File: src/rtl/pipeif_fetch.sv
// Instruction-fetch stage: owns the PC, fetches over a req/ack memory port and
// registers inst/dpc4/dvalid for decode. Branches are delayed, so there is no flush:
// a redirect only retargets the fetch that comes after the slot instruction.
module pipeif_fetch #(
  parameter logic [31:0] RESET_PC = 32'h0000_0000,
  parameter int          CNT_W    = 32
) (
  input  logic             clock,
  input  logic             resetn,
  input  logic             wpcir,
  input  logic [1:0]       pcsource,
  input  logic [31:0]      bpc,
  input  logic [31:0]      jpc,
  input  logic [31:0]      rpc,
  output logic             imem_req,
  output logic [31:0]      imem_addr,
  input  logic             imem_ack,
  input  logic [31:0]      imem_rdata,
  output logic [31:0]      inst,
  output logic [31:0]      dpc4,
  output logic             dvalid,
  output logic [31:0]      pc,
  output logic [CNT_W-1:0] bubble_cnt
);

  typedef enum logic [1:0] {
    S_IDLE = 2'd0,
    S_REQ  = 2'd1,
    S_FULL = 2'd2
  } state_t;

  state_t           state_q, state_d;
  logic [31:0]      pc_q, pc_d;
  logic [31:0]      inst_q, inst_d;
  logic [31:0]      dpc4_q, dpc4_d;
  logic             dvalid_q, dvalid_d;
  logic [CNT_W-1:0] bubble_cnt_q, bubble_cnt_d;
  logic [31:0]      hold_inst_q, hold_inst_d;
  logic [31:0]      hold_pc4_q, hold_pc4_d;
  logic             hold_valid_q, hold_valid_d;
  logic [31:0]      redir_pc_q, redir_pc_d;
  logic             redir_valid_q, redir_valid_d;

  logic        id_adv;
  logic        redirect;
  logic [31:0] target;
  logic [31:0] pc_plus4;

  // Decode handshake, redirect qualification and target selection.
  always_comb begin
    id_adv   = ~wpcir;
    redirect = id_adv & dvalid_q & (pcsource != 2'b00);
    pc_plus4 = pc_q + 32'd4;
    unique case (pcsource)
      2'b01:   target = bpc;
      2'b10:   target = rpc;
      2'b11:   target = jpc;
      default: target = pc_plus4;
    endcase
  end

  // Next-state logic for the fetch FSM, PC, hold buffer and IF/ID register.
  always_comb begin
    state_d       = state_q;
    pc_d          = pc_q;
    inst_d        = inst_q;
    dpc4_d        = dpc4_q;
    dvalid_d      = dvalid_q;
    bubble_cnt_d  = bubble_cnt_q;
    hold_inst_d   = hold_inst_q;
    hold_pc4_d    = hold_pc4_q;
    hold_valid_d  = hold_valid_q;
    redir_pc_d    = redir_pc_q;
    redir_valid_d = redir_valid_q;

    unique case (state_q)
      S_IDLE: begin
        state_d = S_REQ;
        if (id_adv) begin
          inst_d       = 32'h0;
          dvalid_d     = 1'b0;
          bubble_cnt_d = bubble_cnt_q + CNT_W'(1);
        end
      end

      S_REQ: begin
        if (imem_ack) begin
          redir_valid_d = 1'b0;
          if (redirect) begin
            pc_d = target;
          end else if (redir_valid_q) begin
            pc_d = redir_pc_q;
          end else begin
            pc_d = pc_plus4;
          end
          if (id_adv) begin
            inst_d   = imem_rdata;
            dpc4_d   = pc_plus4;
            dvalid_d = 1'b1;
          end else begin
            hold_inst_d  = imem_rdata;
            hold_pc4_d   = pc_plus4;
            hold_valid_d = 1'b1;
            state_d      = S_FULL;
          end
        end else begin
          if (redirect) begin
            redir_pc_d    = target;
            redir_valid_d = 1'b1;
          end
          if (id_adv) begin
            inst_d       = 32'h0;
            dvalid_d     = 1'b0;
            bubble_cnt_d = bubble_cnt_q + CNT_W'(1);
          end
        end
      end

      S_FULL: begin
        if (redirect) begin
          pc_d = target;
        end
        if (id_adv) begin
          inst_d       = hold_inst_q;
          dpc4_d       = hold_pc4_q;
          dvalid_d     = 1'b1;
          hold_valid_d = 1'b0;
          state_d      = S_REQ;
        end
      end

      default: begin
        state_d = S_IDLE;
      end
    endcase
  end

  // State registers; reset abandons any outstanding request.
  always_ff @(posedge clock or negedge resetn) begin
    if (!resetn) begin
      state_q       <= S_IDLE;
      pc_q          <= RESET_PC;
      inst_q        <= 32'h0;
      dpc4_q        <= 32'h0;
      dvalid_q      <= 1'b0;
      bubble_cnt_q  <= '0;
      hold_inst_q   <= 32'h0;
      hold_pc4_q    <= 32'h0;
      hold_valid_q  <= 1'b0;
      redir_pc_q    <= 32'h0;
      redir_valid_q <= 1'b0;
    end else begin
      state_q       <= state_d;
      pc_q          <= pc_d;
      inst_q        <= inst_d;
      dpc4_q        <= dpc4_d;
      dvalid_q      <= dvalid_d;
      bubble_cnt_q  <= bubble_cnt_d;
      hold_inst_q   <= hold_inst_d;
      hold_pc4_q    <= hold_pc4_d;
      hold_valid_q  <= hold_valid_d;
      redir_pc_q    <= redir_pc_d;
      redir_valid_q <= redir_valid_d;
    end
  end

  // The request is held stable for the whole S_REQ residency.
  always_comb begin
    imem_req   = (state_q == S_REQ);
    imem_addr  = pc_q;
    inst       = inst_q;
    dpc4       = dpc4_q;
    dvalid     = dvalid_q;
    pc         = pc_q;
    bubble_cnt = bubble_cnt_q;
  end

endmodule

File: config.mk
export PLATFORM = asap7
export DESIGN_NAME = pipeif_fetch
export DESIGN_NICKNAME = d
export VERILOG_FILES = /design/src/rtl/pipeif_fetch.sv
export SDC_FILE = /design/constraint.sdc
export NUM_CORES = 1
export LEC_CHECK = 0
export BUFFER_PORTS_ARGS = -buffer_cell BUFx2_ASAP7_75t_R
export CORE_ASPECT_RATIO = 1.1
export CORE_UTILIZATION = 25
export CORNER = TC
export DETAILED_ROUTE_END_ITERATION = 8
export MAX_ROUTING_LAYER = M5
export PLACE_DENSITY = 0.46
export SYNTH_ARGS = -nofsm -noshare
export SYNTH_HDL_FRONTEND = slang
export SYNTH_SLANG_ARGS = --single-unit
File: constraint.sdc
# times in ps, capacitances in fF
create_clock -name clock -period 825 [get_ports clock]
set_clock_uncertainty 15 [all_clocks]
set_input_delay 41.25 -clock clock [delete_from_list [all_inputs] [get_ports clock]]
set_output_delay 41.25 -clock clock [all_outputs]
set_load 0.5 [all_outputs]
==> results of run 1 <==
-- area by class of cell --
type	count	area share [%]
clock buffers	26	2.67
inverters	183	3.43
well taps	263	3.28
flip-flops and latches	228	37.0
tie cells	228	4.27
repair buffers	441	13.9
multi-input cells	769	35.3
clock inverters	2	0.0687
-- worst paths after layout --
kind / cells past startpoint / from / end / slack, ps
max in group asynchronous: 6 / resetn / imem_addr[0] / 690
setup reg to reg: 6 / imem_addr[2] / imem_addr[30] / 366
min in group asynchronous: 6 / resetn / inst[23] / 16
setup / recovery: 6 / imem_addr[2] / imem_addr[30] / 366
hold / removal: 4 / bpc[15] / redir_pc_q[15] / 2
hold reg to reg: 1 / redir_pc_q[2] / redir_pc_q[2] / 41
-- registers in the layout, indices dropped and copies added (netlist names), 2 cells and up --
| name | cells |
|---|---|
| bubble_cnt | 32 |
| dpc4 | 32 |
| hold_inst_q | 32 |
| hold_pc4_q | 32 |
| imem_addr | 32 |
| inst | 32 |
| redir_pc_q | 32 |
| state_q | 2 |
-- placed cells by master, fill, tap and decap left out, types with 3 or more instances in the layout --
| cell type | n |
|---|---|
| AND2x2 | 44 |
| AND3x1 | 36 |
| AO21x1 | 163 |
| AO221x1 | 8 |
| AO222x2 | 12 |
| AO22x1 | 11 |
| AOI21x1 | 18 |
| AOI22x1 | 35 |
| BUFx16f | 14 |
| BUFx2 | 431 |
| BUFx3 | 11 |
| BUFx8 | 7 |
| DFFASRHQNx1 | 228 |
| INVx1 | 182 |
| NAND2x1 | 56 |
| NOR2x1 | 73 |
| OA211x2 | 39 |
| OA21x2 | 47 |
| OA222x2 | 13 |
| OA22x2 | 3 |
| OAI21x1 | 30 |
| OAI22x1 | 34 |
| OR2x2 | 18 |
| OR3x1 | 44 |
| OR4x1 | 15 |
| OR4x2 | 4 |
| OR5x1 | 9 |
| TIEHIx1 | 228 |
| XNOR2x1 | 3 |
| XNOR2x2 | 43 |
-- critical path, delay by kind of cell, from the launching register on --
family           cells  cell delay [ps]
AO/OA/AOI/OAI        2               76
XOR/XNOR             1               27
flip-flops           1               91
AND/OR/NAND/NOR      3              220
-- logic make-up after synthesis --
kind of cell	count (synthesis)	share of synthesized area, %
compound gates	417	25.5
simple gates	305	14.8
buf+inv	300	9.06
flops	228	46.5
xor+xnor	47	4.08
other cells	1	0.0235
-- metrics by stage --
stage	instance area [sq um]	hold slack, ps	setup slack (ps)	cells	utilization (%)
2_1_floorplan	196	5.09	462	1525	-
3_3_place_gp	217	33.7	355	1978	29.6
3_5_place_dp	217	34.5	349	1978	29.6
4_1_cts	233	0.364	361	2138	31.8
5_1_grt	233	0.0247	355	2140	31.8
6_report	233	2.20	366	2140	31.8
-- per-layer routing --
metal | track usage (%) | vias to the layer above | part of all wire (%)
M7 | - | - | 0
M6 | - | 0 | 0
M1 | - | 5298 | -
M2 | 18.5 | 8475 | 42
M4 | 1.70 | 135 | 7.5
M5 | 1.37 | 0 | 2.5
M3 | 15.3 | 832 | 48
-- power by group through the flow --
stage | registers [uW] | logic, uW | clock network [uW]
finish | 566 | 574 | 279
global route | 574 | 610 | 295
CTS | 566 | 583 | 285
detailed placement | 573 | 566 | 0
global placement | 572 | 566 | 0
floorplan | 554 | 414 | 0
==> results.ini, run 1 <==
[cts]
clk_latency_ps=88
cts.sinks=228
cts_tree=done
cts_setup_buffers=0
cts_root_buf=BUFx8
cts_buffers=16
clk_path_buf_depth=3
cts.clk_slew.worst_paths_ps=18
cts_hold_buf=132
htreeDepth=1

[final_layout]
final_nets=2001
layout-drive-gt1-share_pct=37.2
fill_cells=3542
seq_area_sq_um=86.4
syn_to_final_growth_pct=25.7
multiInputGateArea_sq_um=82.4
n_antenna_cell=0

[worst_setup_path]
slowest_delay_ps=91
slowest_stage=DFFASRHQNx1
worst_path_most_repeated_cell=OA222x2
path_cells=OR5x1 > OR3x2 > OR4x2 > XNOR2x1 > OA222x2 > OA222x2
criticalPathCategory=register to register
crit_path_start_kind=register
cp.arrival_ps=510
crit_path_max_fanout=15
required_ps=876
setup.worst_path.end_class=register

[place]
gp_congestion=0.610
hpwl_mm=4.05
io_buffers=295

[timing]
rsz0062_at_grt=false
setup_violations=0
fmax_mhz=2180
fin_crit_sh_pct=55.6
fin_tns_setup_ps=0
slew_violations=0
tightest_slew_ps=259
hold_viol=0
min_period_ps=459
slew_headroom_pct=19.1

[yosys]
yosysWarnings=1
synth_area_sq_um=186
async_flop_share_pct=100
yosysUniqueCellTypes=36
synth_area_leaders=DFFASRHQNx1 47%, AO21x1 7.7%, BUFx2 4.4%
yosysTopAreaCell=DFFASRHQNx1
syn_avg_cell_area_sq_um=0.143
ys.flop_type=DFFASRHQNx1
synthesis.instances=1298
yosysTopAreaCellShare_pct=46.5
synth-seq-cells=228
synth.most_common_cell=DFFASRHQNx1
synthTopCellsByCount=228 x DFFASRHQNx1, 183 x INVx1, 163 x AO21x1
ys_seq_area_share_pct=46.5

[power_and_ir_drop]
comb_power_share_pct=40.5
power.switching_uw=498
p_int_uw=920
irDropWorstVdd_mv=2.10
cellLeakagePower_uw=0.154
clock_power_share_pct=19.6
swShare_pct=35.1
seqPwrFrac_pct=39.9
powerDensity_nw_per_um2=6070
power_uw=1420

[routing]
routed_wl_mm=5.56
wl_m3_mm=2.67
ant_nets=0
num_vias=14700
viasPerCell=6.89
firstDrtPassIters=4
m4WireLength_microns=418
drt_drc_violations_left=0
wl_per_cell_microns=2.60
drt_iter0_markers=290
wirelength_m2_mm=2.34

[floorplanning]
fp-row-count=105
core_region_area_sq_um=735
start_util_pct=25.3
die_h_microns=30.6
die_area_sq_um=856
pin_count=296
die_w_microns=28.0

[global_route]
gr-total-overflow=0
grt_pass1_vias=13300
grt_max_degree=91
track_usage_pct=9.87
grt_pass1_wl_mm=8.15

[flow_run]
max_cap_violations=0

[outcome]
outcome=completed

[min_path]
hold_class=input pin to register

Note: power is estimated with default switching activity, not from simulation.
==> run 2: changes to the inputs <==
--- a/config.mk
+++ b/config.mk
@@ -11,7 +11,7 @@
 export CORNER = TC
 export DETAILED_ROUTE_END_ITERATION = 8
 export MAX_ROUTING_LAYER = M5
-export PLACE_DENSITY = 0.46
+export PLACE_DENSITY = 0.48
 export SYNTH_ARGS = -nofsm -noshare
 export SYNTH_HDL_FRONTEND = slang
 export SYNTH_SLANG_ARGS = --single-unit
==> constraint.sdc (replaced) <==
# times in ps, capacitances in fF
create_clock -name clock -period 410 [get_ports clock]
set_clock_uncertainty 15 [all_clocks]
set_input_delay 20.5 -clock clock [delete_from_list [all_inputs] [get_ports clock]]
set_output_delay 20.5 -clock clock [all_outputs]
set_load 0.5 [all_outputs]
==> run 2 against run 1 <==
Highest routed layer unchanged. Register-to-register slack got worse by 360 ps. Setup slack got worse by 360 ps. Routed wire length up 4.6%. Die area is the same. Critical endpoint is now redir_pc_q[30]. Critical path depth grew 2. Worst hold slack improved by 1.4 ps. Cell count rose by 8.5%.
==> results.ini, run 2 (same netlist as run 1, synthesis figures left out) <==
[place]
hpwl_mm=4.13
gp_congestion=0.609
place_area_sq_um=221
io_buffers=295

[routing]
ant_nets=0
m4WireLength_microns=438
viasPerCell=6.70
wl_m3_mm=2.88
wl_per_cell_microns=2.50
wirelength_m2_mm=2.34
routed_wl_mm=5.81
firstDrtPassIters=4
num_vias=15600
drt_iter0_markers=333
drt_drc_violations_left=0

[floorplanning]
core_region_area_sq_um=735
pin_count=296
start_util_pct=25.3
die_h_microns=30.6
die_area_sq_um=856
fp-row-count=105
die_w_microns=28.0

[power_and_ir_drop]
power_uw=2950
clock_power_share_pct=19.1
cellLeakagePower_uw=0.171
power.switching_uw=1030
p_int_uw=1920
powerDensity_nw_per_um2=11900
irDropWorstVdd_mv=3.22
seqPwrFrac_pct=37.7
comb_power_share_pct=43.2
swShare_pct=35.0

[cts]
cts_setup_buffers=0
cts.sinks=228
cts_tree=done
cts_buffers=16
clk_path_buf_depth=3
cts_hold_buf=284
clk_latency_ps=88
htreeDepth=1
cts_root_buf=BUFx8
cts.clk_slew.worst_paths_ps=15

[final_layout]
final_nets=2184
n_antenna_cell=0
mostFrequentLayoutCells=578 x BUFx2, 228 x DFFASRHQNx1, 228 x TIEHIx1
syn_to_final_growth_pct=33.5
layout-drive-gt1-share_pct=42.8
fin_area_sq_um=248
final_util_pct=33.7
seq_area_sq_um=86.4
fill_cells=3575
multiInputGateArea_sq_um=82.4
layout_commonest_cell=BUFx2

[worst_setup_path]
cp.arrival_ps=452
setup.worst_path.end_class=register
timing.rr.start=imem_addr[7]
required_ps=460
crit_path_max_fanout=15
criticalPathCategory=register to register
rrSetupSlack_ps=9
r2r-end=redir_pc_q[30]
r2r_cells=8
crit_path_start_kind=register

[min_path]
hold_class=input pin to register
min-delay-start=imem_ack
hold_depth=4
holdPathEnd=dvalid

[timing]
setup_violations=0
slew_violations=0
slew_headroom_pct=48.8
fin_crit_sh_pct=97.9
tightest_slew_ps=164
fin_tns_setup_ps=0
hold_viol=0
min_period_ps=401
fmax_mhz=2490
rsz0062_at_grt=false

[global_route]
grt_max_degree=58
gr-total-overflow=0
grt_pass1_wl_mm=8.55
grt_pass1_vias=14500
track_usage_pct=10.3

[outcome]
outcome=completed

[flow_run]
max_cap_violations=0

-- run 2: cell types whose count changed in the layout (fill, tap and decap cells not counted) --
cell	delta
BUFx10	+1
BUFx2	+147
BUFx3	+23
BUFx6f	+10
BUFx8	-1
INVx3	+1
INVx5	+1
-- run 2: through the flow --
| stage | worst slack [ps] | std cells | hold WS [ps] |
|---|---|---|---|
| floorplan | 46.8 | 1525 | -15.7 |
| global placement | 36.1 | 2011 | 20.9 |
| detailed placement | 34.6 | 2011 | 19.3 |
| CTS | 15.4 | 2322 | 0.0617 |
| global route | 3.49 | 2322 | 1.14 |
| finish | 8.76 | 2322 | 3.61 |
-- run 2: routing by layer --
layer / track usage (%) / part of all wire [%]
M3: 16.8 / 49
M2: 18.7 / 40
M5: 1.48 / 2.6
M7: - / 0
M4: 1.49 / 7.5
M6: - / 0
-- run 2: worst max path at each step --
stage,from,to,slack [ps]
floorplan,imem_addr[3],imem_addr[30],47
global placement,imem_addr[7],imem_addr[30],36
detailed placement,imem_addr[7],imem_addr[30],35
CTS,imem_addr[7],redir_pc_q[30],15
global route,imem_addr[7],redir_pc_q[30],3
finish,imem_addr[7],redir_pc_q[30],9
-- run 2: cell type report --
| type | count | share of cell area (%) |
|---|---|---|
| Clock inverter | 4 | 0.135 |
| Clock buffer | 23 | 2.44 |
| Tap cell | 263 | 3.09 |
| Timing Repair Buffer | 624 | 18.9 |
| Sequential cell | 228 | 34.9 |
| Multi-Input combinational cell | 769 | 33.3 |
| Inverter | 183 | 3.24 |
| Tie cell | 228 | 4.02 |
-- run 2: power by group through the flow --
stage | Combinational [uW] | Sequential, uW | Clock, uW
after CTS | 1290 | 1110 | 577
after global routing | 1350 | 1130 | 595
after floorplan | 833 | 1110 | 0
final | 1280 | 1110 | 563
after detailed placement | 1190 | 1130 | 0
after global placement | 1190 | 1120 | 0
-- run 2: critical path: stages, from the launching register on --
cell	delay, ps
DFFASRHQNx1	75
OR5x2	54
OR3x2	60
OR4x2	56
XNOR2x1	21
OA222x2	37
BUFx2	20
AO21x1	18
BUFx2	18
==> run 3: changes to the inputs <==
--- a/config.mk
+++ b/config.mk
@@ -7,8 +7,11 @@
 export LEC_CHECK = 0
 export BUFFER_PORTS_ARGS = -buffer_cell BUFx2_ASAP7_75t_R
 export CORE_ASPECT_RATIO = 1.1
+export CORE_MARGIN = 1
 export CORE_UTILIZATION = 25
 export CORNER = TC
+export CTS_BUF_LIST = BUFx8_ASAP7_75t_R
+export CTS_CLUSTER_SIZE = 12
 export DETAILED_ROUTE_END_ITERATION = 8
 export MAX_ROUTING_LAYER = M5
 export PLACE_DENSITY = 0.48
==> run 3 against run 2 <==
Total power increased by 0.42%. Setup slack improved by 6.5 ps. Highest routed layer unchanged. Worst hold slack got worse by 1.7 ps. First-iteration DRC count decreased by 2.1%. Sequential cell count unchanged. Critical path type unchanged. Largest cell class unchanged. Fmax increased by 1.7%. Sequential power about the same.
==> results.ini, run 3 (same netlist as run 1, synthesis figures left out) <==
[outcome]
outcome=completed

[power_and_ir_drop]
seqPwrFrac_pct=37.6
cellLeakagePower_uw=0.173
irDropWorstVdd_mv=3.59
power.switching_uw=1040
powerDensity_nw_per_um2=11900
swShare_pct=35.0
p_int_uw=1930
clock_power_share_pct=19.1
comb_power_share_pct=43.3

[global_route]
track_usage_pct=10.4
grt_pass1_wl_mm=8.61
gr-total-overflow=0
grt_pass1_vias=14800
grt_max_degree=58

[worst_setup_path]
cp.arrival_ps=460
crit_path_start_kind=register
crit_path_max_fanout=12
critical_path.startpoint=imem_addr[5]
r2r-end=redir_pc_q[27]
slowest_stage=DFFASRHQNx1
path_cells=OR5x1 > OR3x2 > OR4x1 > XNOR2x1 > AO222x2 > BUFx2 > OA21x2 > BUFx2
rrSetupSlack_ps=15
criticalPathCategory=register to register
timing.rr.start=imem_addr[5]
required_ps=475
worst_path_most_repeated_cell=BUFx2
r2r_cells=8
setup.worst_path.end_class=register
slowest_delay_ps=65

[final_layout]
mostFrequentLayoutCells=590 x BUFx2, 228 x DFFASRHQNx1, 228 x TIEHIx1
fill_cells=3606
layout_commonest_cell=BUFx2
syn_to_final_growth_pct=34.7
final_nets=2216
layout-drive-gt1-share_pct=43.7
n_antenna_cell=0

[timing]
fmax_mhz=2530
setup_violations=0
fin_tns_setup_ps=0
rsz0062_at_grt=false
slew_headroom_pct=47.3
slew_violations=0
layout_setup_ws_ps=15.3
hold_viol=0
tightest_slew_ps=169
fin_crit_sh_pct=96.3
min_period_ps=395

[floorplanning]
pin_count=296
fp-row-count=105
start_util_pct=25.3
die_w_microns=28.0
core_region_area_sq_um=735
die_area_sq_um=856
die_h_microns=30.6

[min_path]
min-delay-start=imem_ack
holdPathEnd=dvalid
hold_class=input pin to register
hold_depth=4

[cts]
clk_latency_ps=89
cts.clk_slew.worst_paths_ps=15
cts_tree=done
cts_buffers=31
clk_path_buf_depth=3
htreeDepth=1
cts.sinks=228
cts_root_buf=BUFx8

[routing]
num_vias=15700
drt_iter0_markers=326
drt_drc_violations_left=0
viasPerCell=6.63
ant_nets=0
wl_per_cell_microns=2.48
firstDrtPassIters=4
routed_wl_mm=5.86

[flow_run]
max_cap_violations=0

[place]
hpwl_mm=4.13
gp_congestion=0.609
io_buffers=295
dp_slack_ps=34.6

## run 3: cell count changes in the layout (fill, tap and decap cells not counted), sizes merged
cell	delta
INV	+12
BUF	+31
## run 3: per-layer routing
metal  wire [microns]  track usage [%]  vias to the layer above  share of wire, %
M7                  0                -                        -                 0
M6                  0                -                        0                 0
M5                167             1.58                        0               2.8
M4                456             1.47                      162               7.8
M3               2890             17.0                      936                49
M2               2340             18.7                     8844                40
M1                  -                -                     5737                 -
## run 3: layout make-up
type / count / area, sq um / share of cell area [%]
tie cells: 228 / 9.97 / 3.99
inverters: 183 / 8.02 / 3.21
clock inverters: 16 / 0.889 / 0.356
multi-input cells: 769 / 82.4 / 33.0
well taps: 263 / 7.67 / 3.07
repair buffers: 641 / 48.3 / 19.3
clock buffers: 37 / 6.47 / 2.59
flip-flops and latches: 228 / 86.4 / 34.6
## run 3: worst max-delay path by stage
stage               cells past startpoint  slack (ps)             end
floorplan                               8          47   imem_addr[30]
global placement                        6          36   imem_addr[30]
detailed placement                      6          35   imem_addr[30]
CTS                                     8           8  redir_pc_q[27]
global route                            8          10  redir_pc_q[27]
finish                                  8          15  redir_pc_q[27]
## run 3: what timing repair did
| item | 4_1_cts | 5_1_grt |
|---|---|---|
| hold buffers | 297 | 0 |
| setup endpoints to repair | 0 | 1 |
| setup buffers | 0 | 4 |
| endpoints found under the hold margin | 297 | 0 |
## run 3: critical path, delay by kind of cell (launching register included)
family | cells | cell delay [ps]
simple gates | 3 | 167
compound gates | 2 | 67
xor+xnor | 1 | 29
flops | 1 | 65
buf+inv | 2 | 39
## run 3: through the flow
stage | total power, uW | utilization, % | hold slack [ps] | instances | area, sq um
after floorplan | 1950 | - | -15.7 | 1525 | 196
after global placement | 2320 | 30.0 | 20.9 | 2011 | 221
after detailed placement | 2320 | 30.0 | 19.3 | 2011 | 221
after CTS | 2990 | 34.0 | 0.0374 | 2361 | 250
after global routing | 3090 | 34.0 | 0.0940 | 2365 | 250
final | 2960 | 34.0 | 1.92 | 2365 | 250
## run 3: power groups by stage
stage                     logic [uW]  clock network, uW  registers, uW
after CTS                       1300                579           1110
after global placement          1190                  0           1120
after global routing            1360                602           1130
final                           1280                568           1110
after detailed placement        1190                  0           1130
after floorplan                  833                  0           1110
